File: config.mk
export PLATFORM = asap7
export DESIGN_NAME = lfsr_stream
export DESIGN_NICKNAME = d
export VERILOG_FILES = /design/src/rtl/lfsr_stream.sv
export SDC_FILE = /design/constraint.sdc
export NUM_CORES = 1
export LEC_CHECK = 0
export BUFFER_PORTS_ARGS = -buffer_cell BUFx2_ASAP7_75t_R
export CORE_MARGIN = 1.2
export CORE_UTILIZATION = 40
export CORNER = TC
export DETAILED_ROUTE_END_ITERATION = 10
export PLACE_DENSITY = 0.67
export SLEW_MARGIN = 20
export SYNTH_ARGS = -nofsm -noshare
export SYNTH_HDL_FRONTEND = slang
export SYNTH_SLANG_ARGS = --single-unit
File: constraint.sdc
# times in ps, capacitances in fF
create_clock -name clk -period 280 [get_ports clk]
set_clock_uncertainty 20 [all_clocks]
set_input_delay 28 -clock clk [delete_from_list [all_inputs] [get_ports clk]]
set_output_delay 28 -clock clk [all_outputs]
set_load 2 [all_outputs]
File: src/rtl/lfsr_stream.sv
// Fibonacci LFSR bit generator packing MSB-first words onto a valid/ready stream; stalls losslessly under backpressure.
// Define LFSR_PERIOD_CNT_EN to build the step counter and return-to-start detector (period_count/period_hit).
module lfsr_stream #(
  parameter int               WIDTH      = 32,
  parameter logic [WIDTH-1:0] TAPS       = WIDTH'(32'h8020_0003),
  parameter logic [WIDTH-1:0] RESET_SEED = WIDTH'(32'h0000_0001),
  parameter int               OUT_BITS   = 8
) (
  input  logic                clk,
  input  logic                reset,
  input  logic                enable,
  input  logic                load_seed,
  input  logic [WIDTH-1:0]    seed,
  output logic [OUT_BITS-1:0] out_data,
  output logic                out_valid,
  input  logic                out_ready,
  output logic                seed_err,
  output logic [WIDTH-1:0]    lfsr_state,
  output logic [WIDTH-1:0]    period_count,
  output logic                period_hit
);

  localparam int CW = $clog2(OUT_BITS + 1);

  if (WIDTH < 3) begin : g_bad_width
    $error("lfsr_stream: WIDTH must be at least 3");
  end
  if (TAPS[WIDTH-1] != 1'b1) begin : g_bad_taps
    $error("lfsr_stream: TAPS[WIDTH-1] must be set");
  end
  if (RESET_SEED == '0) begin : g_bad_seed
    $error("lfsr_stream: RESET_SEED must be nonzero");
  end
  if (OUT_BITS < 1 || OUT_BITS > WIDTH) begin : g_bad_out_bits
    $error("lfsr_stream: OUT_BITS must lie in 1..WIDTH");
  end

  logic [WIDTH-1:0]    state;
  logic [WIDTH-1:0]    state_nxt;
  logic [WIDTH-1:0]    seed_eff;
  logic [OUT_BITS-1:0] coll;
  logic [OUT_BITS-1:0] coll_nxt;
  logic [CW-1:0]       cnt;
  logic [CW-1:0]       cnt_nxt;
  logic                valid_r;
  logic                err_r;
  logic                fb;
  logic                step;
  logic                xfer;

  assign fb        = ^(state & TAPS);
  assign state_nxt = {state[WIDTH-2:0], fb};
  assign xfer      = valid_r & out_ready;
  assign step      = enable & ~load_seed & (~valid_r | out_ready);
  assign seed_eff  = (seed == '0) ? RESET_SEED : seed;

  // A transfer in the same step starts the next word with just the new bit.
  always_comb begin
    coll_nxt = '0;
    cnt_nxt  = '0;
    if (xfer) begin
      coll_nxt = OUT_BITS'(state[WIDTH-1]);
      cnt_nxt  = CW'(1);
    end else begin
      coll_nxt = (coll << 1) | OUT_BITS'(state[WIDTH-1]);
      cnt_nxt  = cnt + CW'(1);
    end
  end

  always_ff @(posedge clk or negedge reset) begin
    if (!reset) begin
      state   <= RESET_SEED;
      coll    <= '0;
      cnt     <= '0;
      valid_r <= 1'b0;
      err_r   <= 1'b0;
    end else if (load_seed) begin
      state   <= seed_eff;
      coll    <= '0;
      cnt     <= '0;
      valid_r <= 1'b0;
      err_r   <= (seed == '0);
    end else begin
      err_r <= 1'b0;
      if (step) begin
        state   <= state_nxt;
        coll    <= coll_nxt;
        cnt     <= cnt_nxt;
        valid_r <= (cnt_nxt == CW'(OUT_BITS));
      end else if (xfer) begin
        // Accepted while disabled: the stale word shifts out before the next one completes.
        valid_r <= 1'b0;
        cnt     <= '0;
      end
    end
  end

  assign out_data   = coll;
  assign out_valid  = valid_r;
  assign seed_err   = err_r;
  assign lfsr_state = state;

`ifdef LFSR_PERIOD_CNT_EN
  logic [WIDTH-1:0] start;
  logic [WIDTH-1:0] pcnt;
  logic             hit;

  always_ff @(posedge clk or negedge reset) begin
    if (!reset) begin
      start <= RESET_SEED;
      pcnt  <= '0;
      hit   <= 1'b0;
    end else if (load_seed) begin
      start <= seed_eff;
      pcnt  <= '0;
      hit   <= 1'b0;
    end else if (step) begin
      if (pcnt != '1) begin
        pcnt <= pcnt + WIDTH'(1);
      end
      hit <= (state_nxt == start);
    end else begin
      hit <= 1'b0;
    end
  end

  assign period_count = pcnt;
  assign period_hit   = hit;
`else
  assign period_count = '0;
  assign period_hit   = 1'b0;
`endif

endmodule

## Word-level counts from Yosys, hierarchy flattened

Cells that the tools add are included.

| storage, ports and cells | value |
|---|---|
| flip-flop bits (word level) | 46 |
| input bits | 37 |
| output and inout port bits | 75 |
| word-level logic and storage cells | 32 |

| operators by class | value |
|---|---|
| add/subtract/negate cells | 1 |
| equal/unequal tests | 1 |
| multiplexer cells | 14 |
| bitwise operators | 7 |
| reduce and logical (&&, ||, !) cells | 4 |

Operators with widths:

| kind | number |
|---|---|
| $mux 32 | 3 |
| $logic_not 32->1 | 1 |
| $reduce_xor 32->1 | 1 |
| $mux 8 | 3 |
| $mux 4 | 4 |
| $or 8x1->8 | 1 |
| $add 4x1->4 const B | 1 |
| $eq 4x4->1 const B | 1 |
| $mux 1 | 4 |
| $and 1x1->1 | 3 |
| $reduce_bool 3->1 | 1 |
| $not 1->1 | 2 |
| $reduce_bool 2->1 | 1 |
| $or 1x1->1 | 1 |

## Depth between registers and ports, before layout

Gate-level depths: netlist (run 1).

| logic depth | value |
|---|---|
| depth after elaboration | 5 |
| depth in mapped cells | 6 |
| gate-level depth less buffers | 4 |

## Worst setup path before layout (run 1)

No wires, ideal clock.

| timing path | value |
|---|---|
| path kind | register to register |
| start | reg valid_r, in the netlist out_valid |
| end | reg state[30], in the netlist lfsr_state[30] |
| library setup time | 19.1 ps |
| arrival time | 206.6 ps |
| data required time | 240.9 ps |
| slack | 34.2 ps |
| stages on the path, launching flop included | 6 |
| buffers on the path | 2 |
| clock period less this slack | 245.8 ps |
| cell sequence | DFFASRHQNx1 -> OAI21x1 -> BUFx6f -> BUFx2 -> OA211x2 -> AO21x1 |

| on the way | value |
|---|---|
| cells in the longest elaborated chain, start to end | 4 |

RTL lines:

| what | RTL line | RTL |
|---|---|---|
| from (decl) | 45 | `logic valid_r;` |
| from (signal assigned) | 89 | `valid_r <= (cnt_nxt == CW'(OUT_BITS));` |
| $not 1->1 | 54 | `assign step = enable & ~load_seed & (~valid_r \| out_ready);` |
| $or 1x1->1 | 54 |  |
| $and 1x1->1 | 54 |  |
| $reduce_bool 2->1 (no source line) | -- |  |
| to (signal assigned) | 86 | `state <= state_nxt;` |
| to (decl) | 38 | `logic [WIDTH-1:0] state;` |

Every way passes these cells.
A chain may end at the register's enable or synchronous reset.

## Final worst setup path (run 1)

| timing path | value |
|---|---|
| start | reg valid_r, in the netlist out_valid |
| end | reg state[8], in the netlist lfsr_state[8] |

Same word-level chain as after synthesis.

==> flow_summary.ini, run 1 <==
[status]
status = completed

[synthesis]
syn_inst = 286
ys_ff_latch = 46
synth_cell_types = 28
yosysSeqAreaShare = 0.4574
synthesis.area_um2 = 38.13
yosysWarnings = 1
avgSynthCellArea_um2 = 0.1333

[setup_path]
critPathCaptureType = flop
ff2ff_setup_slack_ps = 14
crit_path_start_kind = flop
path_max_fanout = 38
critical_path_class = reg -> reg
crit_arrival_ps = 305
crit_chain = OAI21x1 > BUFx6f > NAND2x1 > OA211x2 > AO21x1 > BUFx2
cp.depth = 6
reg2reg_from = out_valid
reg2regPathDepth = 6
critPathSlowestCell = DFFASRHQNx1
worstSetupEndpoint = lfsr_state[8]
reg2reg_to = lfsr_state[8]
crit_path_start = out_valid
critPathMaxStageDelay_ps = 73
crit_required_ps = 319
path_buf_inv = 2
critPathTopFamily = compound AO/OA/AOI/OAI gates

[cells_and_area]
layout_common_cells = 183 x BUFx2, 46 x DFFASRHQNx1, 46 x TIEHIx1
antennaDiodeCount = 0
nets = 542
area_growth_pct = 41.95
layout_commonest_cell = BUFx2
drive_gt1_frac = 0.4684

[placement]
post-dp-hpwl_um = 657.8
pre_cts_ws_ps = 39.97
io_buffers = 78
gp_congestion = 0.5098

[clocking]
cts_buffer_depth = 2
cts_buffers = 5
cts_setup_buffers = 0
clock-sinks = 46
clock_latency_ps = 59
post_cts_resized = 0
cts_tree = done
clk_pin_slew_ps = 47
htreeDepth = 2
cts_root_buf = BUFx2
cts_hold_buf = 100

[detailed_routing]
routed_wl_um = 925
drc = 0
drt-wirelength-per-cell_um = 1.606
via_count = 3375
ant_nets = 0
firstDrtPassIters = 3
drt_iter0_markers = 119
routed_via_density = 5.859

[sta]
finalSetupViolations = 0
worstMarginPinSlew_ps = 131.5
drv_slew = 0
hold_violations = 0
tns_ps = 0
rsz0062_at_grt = false
fin_crit_sh = 0.9488
fmax_mhz = 3764
final.min_clock_period_ps = 265.7
worst_slack_ps = 14.33
maxSlewHeadroom = 0.5889

[run]
cap_violations = 0

[grt]
grtUsageTotal = 0.07637
grt_pass1_wl_um = 1497
grt_max_degree = 39
grt_overflow = 0
grt_pass1_vias = 3243

[die]
row_count = 35
die-width_um = 12.16
io_pins = 112
die_h_um = 12.16
coreArea_um2 = 91.85
start_util = 0.4151
dieArea_um2 = 147.9

[worst_hold_path]
hold_path.class = in -> async

[power]
vdd_ir_drop_max_uv = 2365
p_leak_nw = 35.29
cellPowerDensity_nw_per_um2 = 8008
[cells by family (layout without fill, tap and decap cells)]
family,after synthesis,after routing,share of synthesized area
other cells,2,79,0.002294
compound gates,80,80,0.2237
buf+inv,94,237,0.1530
simple gates,60,60,0.1465
xor+xnor,4,4,0.01721
flops,46,46,0.4574
[synth_stat cells]
master       count  area [um^2]
BUFx2           46        3.353
DFFASRHQNx1     46        17.44
INVx1           44        1.925
AO21x1          34        2.974
NAND2x1         34        2.974
OA211x2         34        3.966
OAI22x1          7        1.021
OR4x1            6       0.6124
OR3x1            4       0.3499
OR5x1            4       0.4666
NOR2x1           3       0.2624
OR2x2            3       0.2624
AND2x2           2       0.1750
AND3x1           2       0.1750
AOI21x1          2       0.2333
OAI21x1          2       0.2333
XNOR2x2          2       0.3208
BUFx12f          1       0.2624
BUFx3            1      0.08748
BUFx6f           1       0.1458
INVx2            1      0.05832
NAND2x2          1       0.1458
NOR3x1           1       0.1604
OA21x2           1       0.1021
TIEHIx1          1      0.04374
TIELOx1          1      0.04374
XNOR2x1          1       0.1750
XOR2x2           1       0.1604
[worst reg2reg max path: cells and delay by family (launching register included)]
family	cells	stage delay, ps
AO/OA/AOI/OAI	3	92
buffers and inverters	2	61
flip-flops	1	73
AND/OR/NAND/NOR	1	22
[cell type report]
cell class / count / area, um^2
flip-flops and latches: 46 / 17.44
inverters: 45 / 1.983
repair buffers: 184 / 13.68
multi-input cells: 144 / 14.77
tie cells: 79 / 3.455
well taps: 70 / 2.041
clock buffers: 6 / 0.5686
fillers: 511 / 37.73
clock inverters: 2 / 0.1895
[registers in the layout, summed over array words and instances (netlist names)]
signal	count
lfsr_state	32
out_data	8
cnt	4
out_valid	1
seed_err	1
[through the flow]
stage          power [mW]  instances    util  cell area [um^2]  hold slack (ps)
3_3_place_gp       0.3005        468  0.5016             46.07            33.04
3_5_place_dp       0.3012        468  0.5016             46.07            33.01
2_1_floorplan      0.2704        363       -             41.49           -18.67
4_1_cts            0.4336        576  0.5892             54.12            3.333
5_1_grt            0.4487        576  0.5892             54.12            2.190
6_report           0.4334        576  0.5892             54.12            3.660
[power by group]
group / leakage, nW / internal [mW] / switching (mW)
sequential: 7.68 / 0.160 / 0.0135
clock: 0.878 / 0.0375 / 0.0690
combinational: 26.7 / 0.0796 / 0.0739
total: 35.3 / 0.277 / 0.156
[worst min path at each step]
stage            start       endpoint
4_1_cts          reset  lfsr_state[6]
6_report         reset  lfsr_state[6]
5_1_grt          reset  lfsr_state[6]
2_1_floorplan    reset  lfsr_state[0]
3_3_place_gp   seed[7]  lfsr_state[7]
3_5_place_dp   seed[8]  lfsr_state[8]
[routing by layer]
layer  vias to the layer above  global-route usage  wire, um  share of wire
M1                        1270                   -         -              -
M2                        1782              0.1629       323           0.35
M3                         264              0.1529       437           0.47
M4                          59             0.03130       111           0.12
M5                           0             0.02730        54          0.058
M6                           0                   0         0              0
M7                           -                   0         0              0
Note: power is estimated with default switching activity, not from simulation.
==> run 2, diff against run 1 <==
--- a/config.mk
+++ b/config.mk
@@ -6,11 +6,13 @@
 export NUM_CORES = 1
 export LEC_CHECK = 0
 export BUFFER_PORTS_ARGS = -buffer_cell BUFx2_ASAP7_75t_R
+export CELL_PAD_IN_SITES_DETAIL_PLACEMENT = 1
+export CELL_PAD_IN_SITES_GLOBAL_PLACEMENT = 1
 export CORE_MARGIN = 1.2
-export CORE_UTILIZATION = 40
+export CORE_UTILIZATION = 39
 export CORNER = TC
 export DETAILED_ROUTE_END_ITERATION = 10
-export PLACE_DENSITY = 0.67
+export PLACE_DENSITY = 0.82
 export SLEW_MARGIN = 20
 export SYNTH_ARGS = -nofsm -noshare
 export SYNTH_HDL_FRONTEND = slang
==> flow_summary.ini, run 2 (same netlist as run 1, synthesis figures left out) <==
[worst_hold_path]
hold_path.class = in -> reg
worstHoldPathCells = 4

[setup_path]
cp.depth = 6
critPathSlowestCell = DFFASRHQNx1
path_max_fanout = 40
crit_chain = OAI21x1 > BUFx10 > NAND2x1 > OA211x2 > AO21x1 > BUFx2
path_buf_inv = 2
critPathMaxStageDelay_ps = 73
crit_path_start_kind = flop
critPathCaptureType = flop
crit_required_ps = 314
critical_path_class = reg -> reg
critPathTopFamily = compound AO/OA/AOI/OAI gates
crit_arrival_ps = 311
reg2regPathDepth = 6

[cells_and_area]
layout_common_cells = 181 x BUFx2, 46 x DFFASRHQNx1, 46 x TIEHIx1
drive_gt1_frac = 0.4663
area_growth_pct = 42.68
nets = 540
largest_reg_flops = 32
layoutNonFillerInstCount = 576
layout_commonest_cell = BUFx2
antennaDiodeCount = 0

[detailed_routing]
routed_via_density = 6.007
via_count = 3460
firstDrtPassIters = 4
routed_wl_um = 1176
drt_iter0_markers = 78
drc = 0
ant_nets = 0
drt-wirelength-per-cell_um = 2.042

[placement]
io_buffers = 78
gp_congestion = 0.5296
dp_cells = 471
post-dp-hpwl_um = 734.7

[clocking]
clock-sinks = 46
cts_buffer_depth = 2
cts_buffers = 5
cts_setup_buffers = 0
cts_tree = done
clock_latency_ps = 56
cts_root_buf = BUFx2
clk_pin_slew_ps = 39
htreeDepth = 2

[sta]
fmax_mhz = 3610
finalSetupViolations = 0
drv_slew = 0
worstMarginPinSlew_ps = 115.9
hold_violations = 0
fin_crit_sh = 0.9893
tns_ps = 0
maxSlewHeadroom = 0.6379
final.min_clock_period_ps = 277.0
rsz0062_at_grt = false

[grt]
grt_overflow = 0
grt_pass1_vias = 3486
grtUsageTotal = 0.09225
grt_pass1_wl_um = 1778
grt_max_degree = 41

[status]
status = completed

[run]
cap_violations = 0

[die]
dieArea_um2 = 151.0
die_h_um = 12.29
die-width_um = 12.29
row_count = 36
coreArea_um2 = 95.53
io_pins = 112
start_util = 0.3991

[power]
cellPowerDensity_nw_per_um2 = 8099
vdd_ir_drop_max_uv = 2215
p_leak_nw = 35.77
[run 2: worst paths after layout]
path,startpoint,end,slack [ps]
worst max-delay path,out_valid,lfsr_state[17],3
worst min-delay path,seed[20],lfsr_state[20],3
worst max register to register,out_valid,lfsr_state[17],3
worst min register to register,out_data[7],out_data[7],36
max in group asynchronous,reset,lfsr_state[7],168
min in group asynchronous,reset,lfsr_state[0],11
[run 2: per-stage QoR]
step	hold slack [ps]	util	setup WS [ps]	cell area, um^2	power, mW
2_1_floorplan	-18.67	-	34.23	41.49	0.2704
5_1_grt	0.4577	0.5694	0.1883	54.40	0.4570
3_5_place_dp	31.14	0.4863	33.13	46.45	0.3039
4_1_cts	0.6165	0.5635	13.29	53.83	0.4370
6_report	3.363	0.5694	3.000	54.40	0.4406
3_3_place_gp	29.88	0.4863	39.77	46.45	0.3025
[run 2: routing by layer]
metal / track usage / up-vias / routed length [um]
M1: - / 1267 / -
M2: 0.1856 / 1884 / 395
M4: 0.03363 / 54 / 123
M3: 0.2052 / 255 / 609
M5: 0.02213 / 0 / 48
M6: 0 / 0 / 0
M7: 0 / - / 0
[run 2: tightest hold or removal path, stage by stage]
cell    delay, ps
BUFx2          15
BUFx2          18
BUFx2          18
AO21x1         19
[run 2: layout make-up]
cell class,count,area [um^2]
tie,79,3.455
sequential,46,17.44
multi-input combinational,144,14.77
clock buffer,8,0.8165
tap,72,2.100
inverter,45,1.983
fill,778,41.13
timing repair buffer,182,13.84
[run 2: where the power goes]
part | switching [mW] | total (mW) | internal (mW)
clock | 0.0614 | 0.110 | 0.0485
combinational | 0.0773 | 0.156 | 0.0790
sequential | 0.0142 | 0.174 | 0.160
[run 2: what timing repair did]
action | CTS | global route
setup endpoints to repair | 0 | 2
endpoints found under the hold margin | 58 | 7
resized for setup | 0 | 2
hold buffers | 90 | 7
==> run 3, diff against run 2 <==
--- a/config.mk
+++ b/config.mk
@@ -12,7 +12,7 @@
 export CORE_UTILIZATION = 39
 export CORNER = TC
 export DETAILED_ROUTE_END_ITERATION = 10
-export PLACE_DENSITY = 0.82
+export PLACE_DENSITY = 0.93
 export SLEW_MARGIN = 20
 export SYNTH_ARGS = -nofsm -noshare
 export SYNTH_HDL_FRONTEND = slang
==> flow_summary.ini, run 3 (same netlist as run 1, synthesis figures left out) <==
[power]
swShare = 0.3643
p_comb_frac = 0.364
vdd_ir_drop_max_uv = 2378
p_seq_frac = 0.405
power.switching_uw = 156.4
p_leak_nw = 35.08
cellPowerDensity_nw_per_um2 = 7939
p_clk_frac = 0.231
intPower_uw = 272.8

[clocking]
cts_buffer_depth = 2
clock_latency_ps = 57
cts_root_buf = BUFx2
clock-sinks = 46
cts_tree = done
cts_buffers = 5
clk_pin_slew_ps = 45
post_cts_resized = 0
htreeDepth = 2

[worst_hold_path]
worstHoldPathCells = 3
hold_path.class = in -> reg
hold_path.startpoint = enable
holdPathEnd = cnt[0]

[grt]
grt_util_m3 = 0.1965
grt_pass1_wl_um = 1715
m4_usage = 0.03257
grtUsageTotal = 0.08844
use_m2 = 0.1725
grt_max_degree = 35
grt_pass1_vias = 3547
grt-busiest-layer = M3
grt_overflow = 0

[sta]
drv_slew = 0
rsz0062_at_grt = false
worstMarginPinSlew_ps = 127.6
tns_ps = 0
finalSetupViolations = 0
fin_crit_sh = 0.9602
final.min_clock_period_ps = 268.9
hold_violations = 0
fmax_mhz = 3719
maxSlewHeadroom = 0.6011

[cells_and_area]
layout_common_cells = 182 x BUFx2, 46 x DFFASRHQNx1, 46 x TIEHIx1
finish.utilization = 0.5659
largest_reg_flops = 32
fillCellCount = 777
layout_commonest_cell = BUFx2
antennaDiodeCount = 0
nets = 542
drive_gt1_frac = 0.4684
area_growth_pct = 41.80

[die]
start_util = 0.3991
dieArea_um2 = 151.0
coreArea_um2 = 95.53
die_h_um = 12.29
io_pins = 112
row_count = 36
die-width_um = 12.29

[detailed_routing]
firstDrtPassIters = 3
routed_wl_um = 1102
routed_via_density = 5.971
via_count = 3451
ant_nets = 0
drc = 0
drt_iter0_markers = 88
drt-wirelength-per-cell_um = 1.907

[placement]
io_buffers = 78
gp_congestion = 0.5335
post-dp-hpwl_um = 717.8

[setup_path]
critPathSlowestCell = DFFASRHQNx1
reg2reg_from = out_valid
critPathTopFamily = compound AO/OA/AOI/OAI gates
crit_path_start_kind = flop
reg2reg_to = lfsr_state[28]
crit_chain = OAI21x1 > BUFx3 > NAND2x1 > OA211x2 > AO21x1 > BUFx2
critical_path_class = reg -> reg
critPathCaptureType = flop
reg2regPathDepth = 6
path_max_fanout = 21
ff2ff_setup_slack_ps = 11
crit_required_ps = 318
path_buf_inv = 2
crit_arrival_ps = 306
critPathMaxStageDelay_ps = 73

[status]
status = completed

[run]
cap_violations = 0
## run 3: worst min-delay path, cell delays in order
cell     delay [ps]
BUFx2            21
AO21x1           21
OA211x2          30
## run 3: through the flow
stage | instances | total power, mW | hold WS (ps) | area [um^2] | worst slack, ps
after floorplan | 363 | 0.2704 | -18.67 | 41.49 | 34.23
after global placement | 471 | 0.2999 | 30.97 | 46.16 | 42.13
after detailed placement | 471 | 0.3019 | 31.69 | 46.16 | 34.75
after CTS | 578 | 0.4261 | 0.3084 | 54.06 | 15.20
after global routing | 578 | 0.4432 | 0.5884 | 54.06 | 2.841
final | 578 | 0.4292 | 2.220 | 54.06 | 11.13
## run 3: what timing repair did
action                                 in CTS  in global routing
endpoints found under the hold margin      60                  0
hold buffers                               99                  0
setup buffers                               0                  0
## run 3: layout make-up
class	count	area, um^2	share of cell area
multi-input combinational	144	14.77	0.2732
tie	79	3.455	0.06392
sequential	46	17.44	0.3225
tap	72	2.100	0.03883
inverter	45	1.983	0.03668
clock inverter	2	0.1458	0.002697
timing repair buffer	184	13.63	0.2522
clock buffer	6	0.5395	0.009978
## run 3: power groups by stage
stage / clock network, mW / registers (mW) / logic, mW
floorplan: 0 / 0.176 / 0.0941
global placement: 0 / 0.179 / 0.121
detailed placement: 0 / 0.179 / 0.123
CTS: 0.0989 / 0.174 / 0.153
global route: 0.104 / 0.175 / 0.164
finish: 0.0991 / 0.174 / 0.156
## run 3: metal layers
layer | part of all wire | wire, um
M2 | 0.34 | 371
M5 | 0.047 | 52
M3 | 0.51 | 560
M7 | 0 | 0
M4 | 0.11 | 117
M6 | 0 | 0
## run 3: worst max-delay path by stage
stage                         start        endpoint  slack (ps)  cells past startpoint
after floorplan           out_valid  lfsr_state[30]          34                      5
after global placement    out_valid          cnt[3]          42                      5
after detailed placement  out_valid          cnt[3]          35                      5
after CTS                 out_valid  lfsr_state[28]          15                      6
after global routing      out_valid  lfsr_state[28]           3                      6
final                     out_valid  lfsr_state[28]          11                      6
